==> src/rtl/slave_pkg.sv <==
// Shared types and default widths for the slave side of the two-master/two-slave
// valid/ready interconnect.
package slave_pkg;

   localparam int ADDR_W_DEF = 3;
   localparam int DATA_W_DEF = 3;
   localparam int CNT_W_DEF  = 8;
   localparam int WAIT_W     = 4;

   typedef enum logic [1:0] {
      S_IDLE  = 2'd0,
      S_WAIT  = 2'd1,
      S_READY = 2'd2
   } state_e;

   typedef struct packed {
      logic [ADDR_W_DEF-1:0] addr;
      logic [DATA_W_DEF-1:0] value;
   } slave_req_t;

endpackage

==> src/rtl/slave_endpoint_if.sv <==
// Valid/ready request channel between one interconnect slave port and its endpoint.
interface slave_endpoint_if
   import slave_pkg::*;
#(
   parameter int ADDR_W = ADDR_W_DEF,
   parameter int DATA_W = DATA_W_DEF
);
   logic              valid_in;
   logic [ADDR_W-1:0] addr_in;
   logic [DATA_W-1:0] value_in;
   logic              ready_out;

   modport master (output valid_in, output addr_in, output value_in, input ready_out);
   modport slave  (input valid_in, input addr_in, input value_in, output ready_out);
endinterface

==> src/rtl/slave_regfile.sv <==
// Register file: one synchronous write port, one combinational read port, no bypass.
module slave_regfile
   import slave_pkg::*;
#(
   parameter int ADDR_W = ADDR_W_DEF,
   parameter int DATA_W = DATA_W_DEF
) (
   input  logic              clk,
   input  logic              rst,
   input  logic              wr_en,
   input  logic [ADDR_W-1:0] wr_addr,
   input  logic [DATA_W-1:0] wr_data,
   input  logic [ADDR_W-1:0] rd_addr,
   output logic [DATA_W-1:0] rd_data
);
   localparam int DEPTH = 2 ** ADDR_W;

   logic [DATA_W-1:0] mem_r [DEPTH];

   // Storage update: clear everything on reset, otherwise commit the write.
   always_ff @(posedge clk) begin
      if (rst) begin
         for (int i = 0; i < DEPTH; i++) begin
            mem_r[i] <= '0;
         end
      end else if (wr_en) begin
         mem_r[wr_addr] <= wr_data;
      end
   end

   assign rd_data = mem_r[rd_addr];
endmodule

==> src/rtl/slave_endpoint.sv <==
// Slave-side responder: wait-state insertion, snapshot-based commit into the
// register file, write counter and sticky interconnect protocol-violation flag.
module slave_endpoint
   import slave_pkg::*;
#(
   parameter int ADDR_W      = ADDR_W_DEF,
   parameter int DATA_W      = DATA_W_DEF,
   parameter int WAIT_CYCLES = 2,
   parameter int CNT_W       = CNT_W_DEF
) (
   input  logic              clk,
   input  logic              rst,
   slave_endpoint_if.slave   bus,
   input  logic [ADDR_W-1:0] rd_addr,
   output logic [DATA_W-1:0] rd_data,
   output logic [CNT_W-1:0]  wr_count,
   output logic              proto_err
);
   localparam logic [WAIT_W-1:0] WAIT_LD = WAIT_W'(WAIT_CYCLES);

   state_e              state_r, next_state_s;
   logic [WAIT_W-1:0]   cnt_r, cnt_nxt_s;
   logic [ADDR_W-1:0]   snap_addr_r;
   logic [DATA_W-1:0]   snap_value_r;
   logic [CNT_W-1:0]    wr_count_r;
   logic                proto_err_r;
   logic                ready_r;
   logic                snap_ld_s;
   logic                wr_en_s;
   logic                err_set_s;
   logic                mismatch_s;

   assign mismatch_s = (bus.addr_in != snap_addr_r) || (bus.value_in != snap_value_r);

   // Next-state, wait counter and commit/error decisions.
   always_comb begin
      next_state_s = state_r;
      cnt_nxt_s    = cnt_r;
      snap_ld_s    = 1'b0;
      wr_en_s      = 1'b0;
      err_set_s    = 1'b0;
      case (state_r)
         S_IDLE: begin
            if (bus.valid_in) begin
               snap_ld_s = 1'b1;
               cnt_nxt_s = WAIT_LD;
               if (WAIT_LD == 4'd0) begin
                  next_state_s = S_READY;
               end else begin
                  next_state_s = S_WAIT;
               end
            end else begin
               next_state_s = S_IDLE;
            end
         end
         S_WAIT: begin
            if (!bus.valid_in) begin
               err_set_s    = 1'b1;
               cnt_nxt_s    = 4'd0;
               next_state_s = S_IDLE;
            end else begin
               err_set_s = mismatch_s;
               if (cnt_r <= 4'd1) begin
                  cnt_nxt_s    = 4'd0;
                  next_state_s = S_READY;
               end else begin
                  cnt_nxt_s    = cnt_r - 4'd1;
                  next_state_s = S_WAIT;
               end
            end
         end
         S_READY: begin
            // Committed data always comes from the snapshot, even if the bus drifted.
            if (!bus.valid_in) begin
               err_set_s    = 1'b1;
               next_state_s = S_IDLE;
            end else begin
               err_set_s    = mismatch_s;
               wr_en_s      = 1'b1;
               next_state_s = S_IDLE;
            end
         end
         default: begin
            next_state_s = S_IDLE;
            cnt_nxt_s    = 4'd0;
         end
      endcase
   end

   // State, snapshot, ready, counter and sticky error registers.
   always_ff @(posedge clk) begin
      if (rst) begin
         state_r      <= S_IDLE;
         cnt_r        <= 4'd0;
         snap_addr_r  <= '0;
         snap_value_r <= '0;
         wr_count_r   <= '0;
         proto_err_r  <= 1'b0;
         ready_r      <= 1'b0;
      end else begin
         state_r <= next_state_s;
         cnt_r   <= cnt_nxt_s;
         ready_r <= (next_state_s == S_READY);
         if (snap_ld_s) begin
            snap_addr_r  <= bus.addr_in;
            snap_value_r <= bus.value_in;
         end
         if (wr_en_s) begin
            wr_count_r <= wr_count_r + {{(CNT_W-1){1'b0}}, 1'b1};
         end
         if (err_set_s) begin
            proto_err_r <= 1'b1;
         end
      end
   end

   assign bus.ready_out = ready_r;
   assign wr_count      = wr_count_r;
   assign proto_err     = proto_err_r;

   slave_regfile #(
      .ADDR_W (ADDR_W),
      .DATA_W (DATA_W)
   ) u_regfile (
      .clk     (clk),
      .rst     (rst),
      .wr_en   (wr_en_s),
      .wr_addr (snap_addr_r),
      .wr_data (snap_value_r),
      .rd_addr (rd_addr),
      .rd_data (rd_data)
   );
endmodule

==> src/flat_wrapper.sv <==
// flat-port wrapper written by rule: the top's interface ports become plain ports
module slave_endpoint_flat import slave_pkg::*;
#(
   parameter int ADDR_W      = ADDR_W_DEF,
   parameter int DATA_W      = DATA_W_DEF,
   parameter int WAIT_CYCLES = 2,
   parameter int CNT_W       = CNT_W_DEF
)
  (clk, rst, rd_addr, rd_data, wr_count, proto_err, bus_valid_in, bus_addr_in, bus_value_in, bus_ready_out);
  slave_endpoint_if #(.ADDR_W(ADDR_W), .DATA_W(DATA_W)) bus_i ();
  input  logic clk;
  input  logic rst;
  input  logic [ADDR_W-1:0] rd_addr;
  output logic [DATA_W-1:0] rd_data;
  output logic [CNT_W-1:0] wr_count;
  output logic proto_err;
  input wire logic [$bits(bus_i.valid_in)-1:0] bus_valid_in;
  input wire logic [$bits(bus_i.addr_in)-1:0] bus_addr_in;
  input wire logic [$bits(bus_i.value_in)-1:0] bus_value_in;
  output wire logic [$bits(bus_i.ready_out)-1:0] bus_ready_out;
  assign bus_i.valid_in = bus_valid_in;
  assign bus_i.addr_in = bus_addr_in;
  assign bus_i.value_in = bus_value_in;
  assign bus_ready_out = bus_i.ready_out;
  slave_endpoint #(.ADDR_W(ADDR_W), .DATA_W(DATA_W), .WAIT_CYCLES(WAIT_CYCLES), .CNT_W(CNT_W)) u_core (.clk(clk), .rst(rst), .bus(bus_i), .rd_addr(rd_addr), .rd_data(rd_data), .wr_count(wr_count), .proto_err(proto_err));
endmodule
==> config.mk <==
export PLATFORM = asap7
export DESIGN_NAME = slave_endpoint_flat
export DESIGN_NICKNAME = d
export VERILOG_FILES = /design/src/rtl/slave_pkg.sv /design/src/rtl/slave_endpoint_if.sv /design/src/rtl/slave_regfile.sv /design/src/rtl/slave_endpoint.sv /design/src/flat_wrapper.sv
export SDC_FILE = /design/constraint.sdc
export NUM_CORES = 1
export LEC_CHECK = 0
export BUFFER_PORTS_ARGS = -buffer_cell BUFx2_ASAP7_75t_R
export CORE_MARGIN = 2.5
export CORE_UTILIZATION = 54
export CORNER = BC
export DETAILED_ROUTE_END_ITERATION = 8
export HOLD_SLACK_MARGIN = 10.0
export PLACE_DENSITY = 0.9
export SLEW_MARGIN = 15
export SYNTH_ARGS = -nofsm -noshare
export SYNTH_HDL_FRONTEND = slang
export SYNTH_SLANG_ARGS = --single-unit
==> constraint.sdc <==
# times in ps, capacitances in fF
create_clock -name clk -period 160 [get_ports clk]
set_input_delay 0 -clock clk [delete_from_list [all_inputs] [get_ports clk]]
set_output_delay 0 -clock clk [all_outputs]
set_load 3 [all_outputs]
==> results of run 1 <==
area by class of cell:
cell class	instances	area [µm²]
fillers	312	19.8
inverters	36	1.63
flip-flops and latches	45	13.1
repair buffers	81	6.62
multi-input cells	183	19.2
clock buffers	8	0.991
well taps	58	1.69
repair_timing:
action / CTS / global route
gates cloned: 0 / 1
setup buffers: 1 / 2
endpoints found under the setup margin: 3 / 8
gates resized for setup: 6 / 2
pin swaps: 2 / 3
hold buffers: 27 / 0
endpoints found under the hold margin: 18 / 0
path summary, 6_finish.rpt:
check	endpoint	cells past startpoint	startpoint
min	u_core.snap_value_r[2]	5	bus_value_in[2]
min reg2reg	u_core.cnt_r[3]	1	u_core.cnt_r[3]
max	rd_data[0]	5	u_core.u_regfile.mem_r[7][0]
max reg2reg	u_core.u_regfile.mem_r[5][0]	4	u_core.state_r[1]
worst register-to-register path, delay by kind of cell (launching register included):
family | cells | stage delay (ps)
and+or+nand+nor | 2 | 72
DFF | 1 | 50
buffers and inverters | 1 | 18
AOI/OAI and AO/OA | 1 | 7
power groups by stage:
stage / Combinational (mW) / Clock, mW / Sequential, mW
floorplan: 0.102 / 0 / 0.457
global placement: 0.135 / 0 / 0.456
detailed placement: 0.136 / 0 / 0.456
CTS: 0.155 / 0.289 / 0.440
global route: 0.164 / 0.300 / 0.440
finish: 0.158 / 0.290 / 0.440
per-layer routing:
metal | wire length, µm | global-route usage, %
M4 | 83 | 2.54
M6 | 0 | 0
M2 | 240 | 9.42
M3 | 384 | 11.1
M5 | 15 | 1.17
M7 | 0 | 0
per-stage QoR:
step                power [mW]  cells  hold WS, ps  cell area (µm²)  setup TNS [ps]
floorplan                0.559    281         10.9             35.6           -44.3
finish                   0.887    411         15.1             43.2           -24.2
CTS                      0.884    408         14.3             43.0           -24.6
detailed placement       0.593    372         18.3             39.7               0
global route             0.904    411         13.8             43.2           -42.1
global placement         0.591    372         18.0             39.7               0
sequential cells by signal, summed over array words and instances, names as in the netlist:
name	flops
u_core.u_regfile.mem_r	24
u_core.wr_count	8
u_core.state_r	2
u_core.snap_value_r	3
u_core.snap_addr_r	3
u_core.cnt_r	4
u_core.proto_err	1
cells in the final DEF (no fill, tap or decap), types with 2 or more instances in the layout:
master                count
AND2x2_ASAP7_75t_R        4
AND3x1_ASAP7_75t_R       10
AND4x1_ASAP7_75t_R        2
AO21x1_ASAP7_75t_R       25
AO32x1_ASAP7_75t_R        3
AOI211x1_ASAP7_75t_R      2
AOI21x1_ASAP7_75t_R       9
BUFx2_ASAP7_75t_R        54
BUFx3_ASAP7_75t_R        29
BUFx6f_ASAP7_75t_R        4
DFFHQNx1_ASAP7_75t_R     44
INVx1_ASAP7_75t_R        32
INVx2_ASAP7_75t_R         4
NAND2x1_ASAP7_75t_R      23
NOR2x1_ASAP7_75t_R       10
NOR3x1_ASAP7_75t_R        2
OA211x2_ASAP7_75t_R      16
OA21x2_ASAP7_75t_R        8
OA22x2_ASAP7_75t_R        6
OAI21x1_ASAP7_75t_R      13
OR2x2_ASAP7_75t_R        16
OR3x1_ASAP7_75t_R         9
OR4x1_ASAP7_75t_R        13
XNOR2x2_ASAP7_75t_R       5
kinds of logic (layout without fill, tap and decap cells):
family          count (synthesis)  in the layout  share of synthesized area, %
simple gates                   92             92                          24.4
flops                          45             45                          36.9
buf+inv                        53            125                          9.26
compound gates                 85             85                          26.8
xor+xnor                        6              6                          2.70
==> flow_summary.yaml, run 1 <==
worst_setup_path:
  worst_path_dominant_cell_family: "flip-flops"
  critical_path.max_fanout: 2
  worst_r2r_setup_slack_ps: 3
  crit_path_end_kind: "primary output"
  crit_required_ps: 160
  critPathArrivalTime_ps: 168
  timing_worst_setup_path_type: "reg -> out"
  crit_path_start_kind: "register"
  timing.critical_path.slowest_cell_delay_ps: 46
  worst_path_cell_trace: "NAND2x1, OA211x2, OR3x1, OA21x2, BUFx6f"
  worst_path_max_delay_cell: "DFFHQNx1_ASAP7_75t_R"
  critical_path_buf_inv_count: 1
floorplanning:
  core-area_um2: 63.0
  die_area_um2: 172
  die_h_um: 13.1
  num_io_pins: 25
  row_count: 29
  die-width_um: 13.1
  initial_core_util_pct: 56.5
logic_synthesis:
  synthTopCellsByCount: "DFFHQNx1_ASAP7_75t_R, INVx1_ASAP7_75t_R, AO21x1_ASAP7_75t_R"
  synth_top_area_cells: "DFFHQNx1_ASAP7_75t_R, AO21x1_ASAP7_75t_R, NAND2x1_ASAP7_75t_R"
  ffs_w_async_s_r_synth_pct: 0
  postSynthRegisterBits: 45
  synth.most_common_cell: "DFFHQNx1_ASAP7_75t_R"
  synth_flop_cell: "DFFHQNx1_ASAP7_75t_R"
  synth_warnings: 1
  synth.net_count: 293
  syn_inst: 281
  syn_avg_cell_area_um2: 0.127
  yosys.cell_types.count: 32
  synth.top_cell.area_share_pct: 36.9
  mappedNetlistArea_um2: 35.6
  yosysSeqAreaShare_pct: 36.9
  synth.largest_area_cell: "DFFHQNx1_ASAP7_75t_R"
sta:
  timing.clock.skew_ps: 4.48
  timing.fmax_mhz: 5940
  finalSetupViolations: 3
  drv_slew: 0
  slew_headroom_pct: 83.0
  min_period_over_period_pct: 105
  timing_worst_slew_pin_value_ps: 54.3
  fin_crit_ps: 168
  layout_setup_ws_ps: -8.29
  rsz_0062_raised_after_global_routing: "true"
  hold_violations: 0
power_and_ir_drop:
  power_frac_clock_pct: 32.7
  max-vdd-ir-drop_mv: 5.86
  netSwitchingPower_uw: 230
  power_leakage_nw: 28.6
  power.share.combinational_pct: 17.8
  sw_frac_of_total_pct: 25.9
  power_density_nw_per_um2: 20500
  part_of_the_total_power_dissipated_in_sequential_elements_pct: 49.6
  p_int_uw: 657
clocking:
  clkSlewWorstSetupHoldPaths_ps: 32
  htree_levels: 2
  cts-root-buf: "BUFx2_ASAP7_75t_R"
  numCtsBuffers: 5
  clkLatencyLatePin_ps: 41
  cts_tree: "done"
  ctsLongestPathBuffers: 2
  clkSinkCount: 45
layout:
  layout-drive-gt1-share_pct: 43.1
  final_core_area_utilization_pct: 68.6
  final_antenna_diode_count: 0
  area_delta_synth_final_pct: 21.5
  finish.net_count: 364
job:
  max_cap_viols: 0
min_path:
  hp-class: "in -> reg"
placement:
  place.detailed.hpwl_um: 519
  placement.setup.worst_slack_ps: 4.05
  finalWeightedCongestion: 0.545
  port_buffers: 24
global_routing:
  grt_use_total_pct: 5.03
  grt_max_degree: 24
  first_global_vias: 2593
  grt_first_pass_wirelength_um: 1180
  grt_overflow: 0
drt:
  route.detailed.wl_per_inst_um: 1.76
  drt-total-wl_um: 724
  vias_per_cell: 6.59
  detail_route.iter0.violations: 98
  drt_pass1_iterations: 3
  route.vias.total: 2708
  drt.antenna.violating_nets: 0
  drt_drc_violations_left: 0
status:
  run_status: "finished, violations left"
  violated_checks: "setup timing"
(Power assumes the default switching activity.)
==> run 2, diff against run 1 <==
- CORE_UTILIZATION: 54 -> 40
- PLACE_DENSITY: 0.9 -> not set
==> flow_summary.yaml, run 2 (same netlist as run 1, synthesis figures left out) <==
sta:
  drv_slew: 0
  rsz_0062_raised_after_global_routing: "true"
  min_period_over_period_pct: 106
  fin_tns_setup_ps: -23.7
  fin_crit_ps: 169
  timing.fmax_mhz: 5910
  finalSetupViolations: 3
  layout_setup_ws_ps: -9.24
  hold_violations: 0
  final.hold.worst_slack_ps: 11.2
  slew_headroom_pct: 81.1
  timing_worst_slew_pin_value_ps: 60.4
  timing.clock.skew_ps: 4.42
layout:
  area_occupied_by_multi_input_gates_um2: 19.2
  final_antenna_diode_count: 0
  area_delta_synth_final_pct: 20.9
  regArea_um2: 13.1
  largest_reg_flops: 24
  regMostFlops: "u_core.u_regfile.mem_r"
  num-fill-cells: 480
  layout-drive-gt1-share_pct: 42.7
  finish.net_count: 362
  commonest_non_fill_non_tap_cells_in_the_layout: "BUFx2_ASAP7_75t_R, DFFHQNx1_ASAP7_75t_R, INVx1_ASAP7_75t_R"
  final_common_cell: "BUFx2_ASAP7_75t_R"
drt:
  drt-total-wl_um: 707
  vias_per_cell: 6.22
  route.vias.total: 2606
  route.detailed.wl_per_inst_um: 1.69
  drt_drc_violations_left: 0
  drt.antenna.violating_nets: 0
  drt_pass1_iterations: 4
  detail_route.iter0.violations: 66
worst_setup_path:
  critical_path.max_fanout: 2
  timing_worst_setup_path_type: "reg -> out"
  regToRegStartpoint: "u_core.state_r[0]"
  timing.critical_path.slowest_cell_delay_ps: 46
  crit-reg2reg-capture: "u_core.u_regfile.mem_r[1][1]"
  critPathArrivalTime_ps: 169
  worst_r2r_setup_slack_ps: 4
  crit_required_ps: 160
  crit_path_start_kind: "register"
  worst_path_dominant_cell_family: "flip-flops"
  crit_path_end_kind: "primary output"
  worst_path_max_delay_cell: "DFFHQNx1_ASAP7_75t_R"
  critical_path_buf_inv_count: 1
  worst_path_cell_trace: "NAND2x1, OA211x2, OR3x1, OA21x2, BUFx6f"
  timing.reg2reg.worst_path_depth: 6
floorplanning:
  row_count: 34
  die_area_um2: 208
  num_io_pins: 25
  die-width_um: 14.4
  die_h_um: 14.4
  initial_core_util_pct: 41.5
  core-area_um2: 85.8
clocking:
  clkSinkCount: 45
  clkSlewWorstSetupHoldPaths_ps: 32
  cts_tree: "done"
  htree_levels: 2
  clkLatencyLatePin_ps: 41
  ctsLongestPathBuffers: 2
  cts-root-buf: "BUFx2_ASAP7_75t_R"
  numCtsBuffers: 5
status:
  run_status: "finished, violations left"
  violated_checks: "setup timing"
power_and_ir_drop:
  power_leakage_nw: 28.3
  max-vdd-ir-drop_mv: 4.30
  netSwitchingPower_uw: 230
  sw_frac_of_total_pct: 28.5
  power.share.combinational_pct: 19.4
  power_frac_clock_pct: 26.2
  part_of_the_total_power_dissipated_in_sequential_elements_pct: 54.4
  power_density_nw_per_um2: 18800
  p_int_uw: 578
placement:
  place.detailed.hpwl_um: 524
  finalWeightedCongestion: 0.532
  port_buffers: 24
global_routing:
  grt_max_degree: 24
  first_global_vias: 2500
  grt_overflow: 0
  grt_use_total_pct: 4.11
  grt_first_pass_wirelength_um: 1160
min_path:
  holdPathStages: 6
  timing.hold.worst_endpoint: "u_core.cnt_r[2]"
  hp-class: "in -> reg"
  worstHoldStart: "rst"
job:
  max_cap_viols: 0
run 2: how the worst max path moves through the flow:
stage | startpoint | endpoint | slack, ps | cells after the start
final | u_core.u_regfile.mem_r[7][2] | rd_data[2] | -9 | 5
after detailed placement | u_core.state_r[1] | u_core.wr_count[7] | 4 | 4
after global routing | u_core.u_regfile.mem_r[1][2] | rd_data[2] | -16 | 5
after floorplan | u_core.state_r[0] | u_core.u_regfile.mem_r[3][1] | -11 | 6
after global placement | u_core.snap_value_r[2] | u_core.proto_err | 4 | 4
after CTS | u_core.u_regfile.mem_r[1][2] | rd_data[2] | -10 | 5
run 2: layout make-up:
type	instances	area share, %
clock buffers	7	1.29
multi-input cells	183	44.6
inverters	36	3.76
clock inverters	1	0.169
flip-flops and latches	45	30.5
repair buffers	79	15.1
well taps	68	4.61
run 2: stage by stage:
step / instance area, µm² / std cells / setup slack (ps) / utilization, % / power (mW)
after floorplan: 35.6 / 281 / -10.6 / - / 0.559
after global placement: 40.0 / 382 / 4.29 / 46.6 / 0.595
after detailed placement: 40.0 / 382 / 3.63 / 46.6 / 0.595
after CTS: 42.7 / 415 / -10.1 / 49.7 / 0.811
after global routing: 43.0 / 419 / -15.6 / 50.2 / 0.831
final: 43.0 / 419 / -9.24 / 50.2 / 0.807
run 2: routing by layer:
metal,track usage (%),part of all wire (%),wire length [µm]
M6,0,0,0
M7,0,0,0
M4,2.08,8.8,62
M3,8.11,49,346
M5,0.800,1.6,11
M2,8.94,41,287
run 2: power by group through the flow:
stage               clock network, mW  logic (mW)  registers, mW
floorplan                           0       0.102          0.457
CTS                             0.216       0.156          0.440
global route                    0.226       0.165          0.440
finish                          0.212       0.157          0.439
detailed placement                  0       0.139          0.456
global placement                    0       0.139          0.456
run 2: what timing repair did:
action,in CTS,in global routing
gates cloned,0,1
pin swaps,2,6
setup endpoints to repair,3,8
hold endpoints to repair,30,0
setup buffers,1,3
hold buffers,24,0
gates resized for setup,6,2
run 2: worst min-delay path, cell delays in order:
cell and delay, ps:
BUFx2_ASAP7_75t_R 10, BUFx2_ASAP7_75t_R 15, BUFx2_ASAP7_75t_R 13, BUFx3_ASAP7_75t_R 12
OR4x1_ASAP7_75t_R 11, NAND2x1_ASAP7_75t_R 5
==> run 3, diff against run 2 <==
- CORE_UTILIZATION: 40 -> 50
- PLACE_DENSITY: not set -> 0.7
==> flow_summary.yaml, run 3 (same netlist as run 1, synthesis figures left out) <==
min_path:
  worstHoldStart: "bus_addr_in[2]"
  hp-class: "in -> reg"
  holdPathStages: 5
floorplanning:
  num_io_pins: 25
  core-area_um2: 67.8
  row_count: 30
  initial_core_util_pct: 52.5
  die_h_um: 13.4
  die-width_um: 13.4
  die_area_um2: 180
sta:
  layout_setup_ws_ps: -8.23
  min_period_over_period_pct: 105
  hold_violations: 0
  rsz_0062_raised_after_global_routing: "true"
  timing.fmax_mhz: 5940
  fin_crit_ps: 168
  timing_worst_slew_pin_value_ps: 65.5
  drv_slew: 0
  slew_headroom_pct: 79.5
  timing.clock.skew_ps: 4.82
  fin_tns_setup_ps: -22.3
  finalSetupViolations: 3
layout:
  commonest_non_fill_non_tap_cells_in_the_layout: "BUFx2_ASAP7_75t_R, DFFHQNx1_ASAP7_75t_R, INVx1_ASAP7_75t_R"
  layout-drive-gt1-share_pct: 42.2
  regMostFlops: "u_core.u_regfile.mem_r"
  final_antenna_diode_count: 0
  finish.net_count: 357
  final_common_cell: "BUFx2_ASAP7_75t_R"
  area_delta_synth_final_pct: 20.2
  largest_reg_flops: 24
worst_setup_path:
  worst_path_max_delay_cell: "DFFHQNx1_ASAP7_75t_R"
  launching_instance_or_port_of_the_critical_path: "u_core.u_regfile.mem_r[7][0]"
  crit_path_start_kind: "register"
  timing_worst_setup_path_type: "reg -> out"
  worst_path_dominant_cell_family: "flip-flops"
  crit_path_end_kind: "primary output"
  worst_path_cell_trace: "NAND2x1, OA211x2, OR3x1, OA21x2, BUFx6f"
  timing.reg2reg.worst_path_depth: 6
  worstSetupPathDepth: 5
  crit_required_ps: 160
  critical_path.max_fanout: 2
  critPathArrivalTime_ps: 168
  critical_path_buf_inv_count: 1
  regToRegStartpoint: "u_core.state_r[1]"
  timing.critical_path.slowest_cell_delay_ps: 46
clocking:
  numCtsBuffers: 5
  htree_levels: 2
  cts_tree: "done"
  clkLatencyLatePin_ps: 42
  ctsLongestPathBuffers: 2
  cts-root-buf: "BUFx2_ASAP7_75t_R"
  clkSlewWorstSetupHoldPaths_ps: 32
  clkSinkCount: 45
drt:
  drt_drc_violations_left: 0
  route.vias.total: 2619
  drt-total-wl_um: 685
  vias_per_cell: 6.45
  route.detailed.wl_per_inst_um: 1.69
  drt_pass1_iterations: 4
  drt.antenna.violating_nets: 0
  detail_route.iter0.violations: 94
power_and_ir_drop:
  max-vdd-ir-drop_mv: 4.70
  power_leakage_nw: 28.2
  power_density_nw_per_um2: 20300
placement:
  placement.setup.worst_slack_ps: 4.82
  finalWeightedCongestion: 0.556
  port_buffers: 24
  place.detailed.hpwl_um: 508
global_routing:
  grt_use_total_pct: 4.64
  grt_first_pass_wirelength_um: 1110
  grt_overflow: 0
  first_global_vias: 2393
  grt_max_degree: 27
status:
  violated_checks: "setup timing"
  run_status: "finished, violations left"
job:
  max_cap_viols: 0
-- run 3: timing repair --
action,in CTS,in global routing
gates resized for setup,6,3
hold endpoints to repair,20,0
setup buffers,1,0
endpoints found under the setup margin,3,9
pin swaps,9,0
cloned,0,0
hold buffers,24,0
-- run 3: where the power goes --
part | internal [mW] | switching, mW
clock | 0.135 | 0.139
sequential | 0.432 | 0.00715
combinational | 0.0753 | 0.0803
total | 0.643 | 0.226
-- run 3: per-layer routing --
metal  up-vias  routed length, µm  global-route usage, %  part of all wire (%)
M7           -                  0                      0                     0
M6           0                  0                      0                     0
M5           0                 18                   1.23                   2.6
M4          16                 62                   2.22                   9.1
M3          99                322                   8.87                    47
M2        1409                282                   10.2                    41
M1        1095                  -                      -                     -
-- run 3: cell type report --
| class | instances | area, µm² |
|---|---|---|
| Multi-Input combinational cell | 183 | 19.2 |
| Fill cell | 383 | 25.0 |
| Timing Repair Buffer | 74 | 6.14 |
| Inverter | 36 | 1.63 |
| Clock buffer | 8 | 0.904 |
| Tap cell | 60 | 1.75 |
| Sequential cell | 45 | 13.1 |
-- run 3: final timing paths --
path,slack [ps],end
worst max-delay path,-8,rd_data[0]
worst min-delay path,16,u_core.snap_addr_r[2]
worst max register to register,3,u_core.snap_addr_r[1]
worst min register to register,47,u_core.wr_count[4]
-- run 3: metrics by stage --
stage               std cells  hold WS (ps)  cell area, µm²  power, mW  util [%]
floorplan                 281          10.9            35.6      0.559         -
global placement          373          16.3            39.7      0.592      58.6
detailed placement        373          16.0            39.7      0.592      58.6
CTS                       406          15.1            42.7      0.870      62.9
global route              406          14.4            42.8      0.892      63.1
finish                    406          16.0            42.8      0.869      63.1
-- run 3: worst reg2reg max path, stage by stage, from the launching register on --
cell                  delay (ps)
DFFHQNx1_ASAP7_75t_R          50
BUFx3_ASAP7_75t_R             18
AND2x2_ASAP7_75t_R            19
BUFx4f_ASAP7_75t_R            17
AO21x1_ASAP7_75t_R            15
OA211x2_ASAP7_75t_R           19
BUFx2_ASAP7_75t_R             13
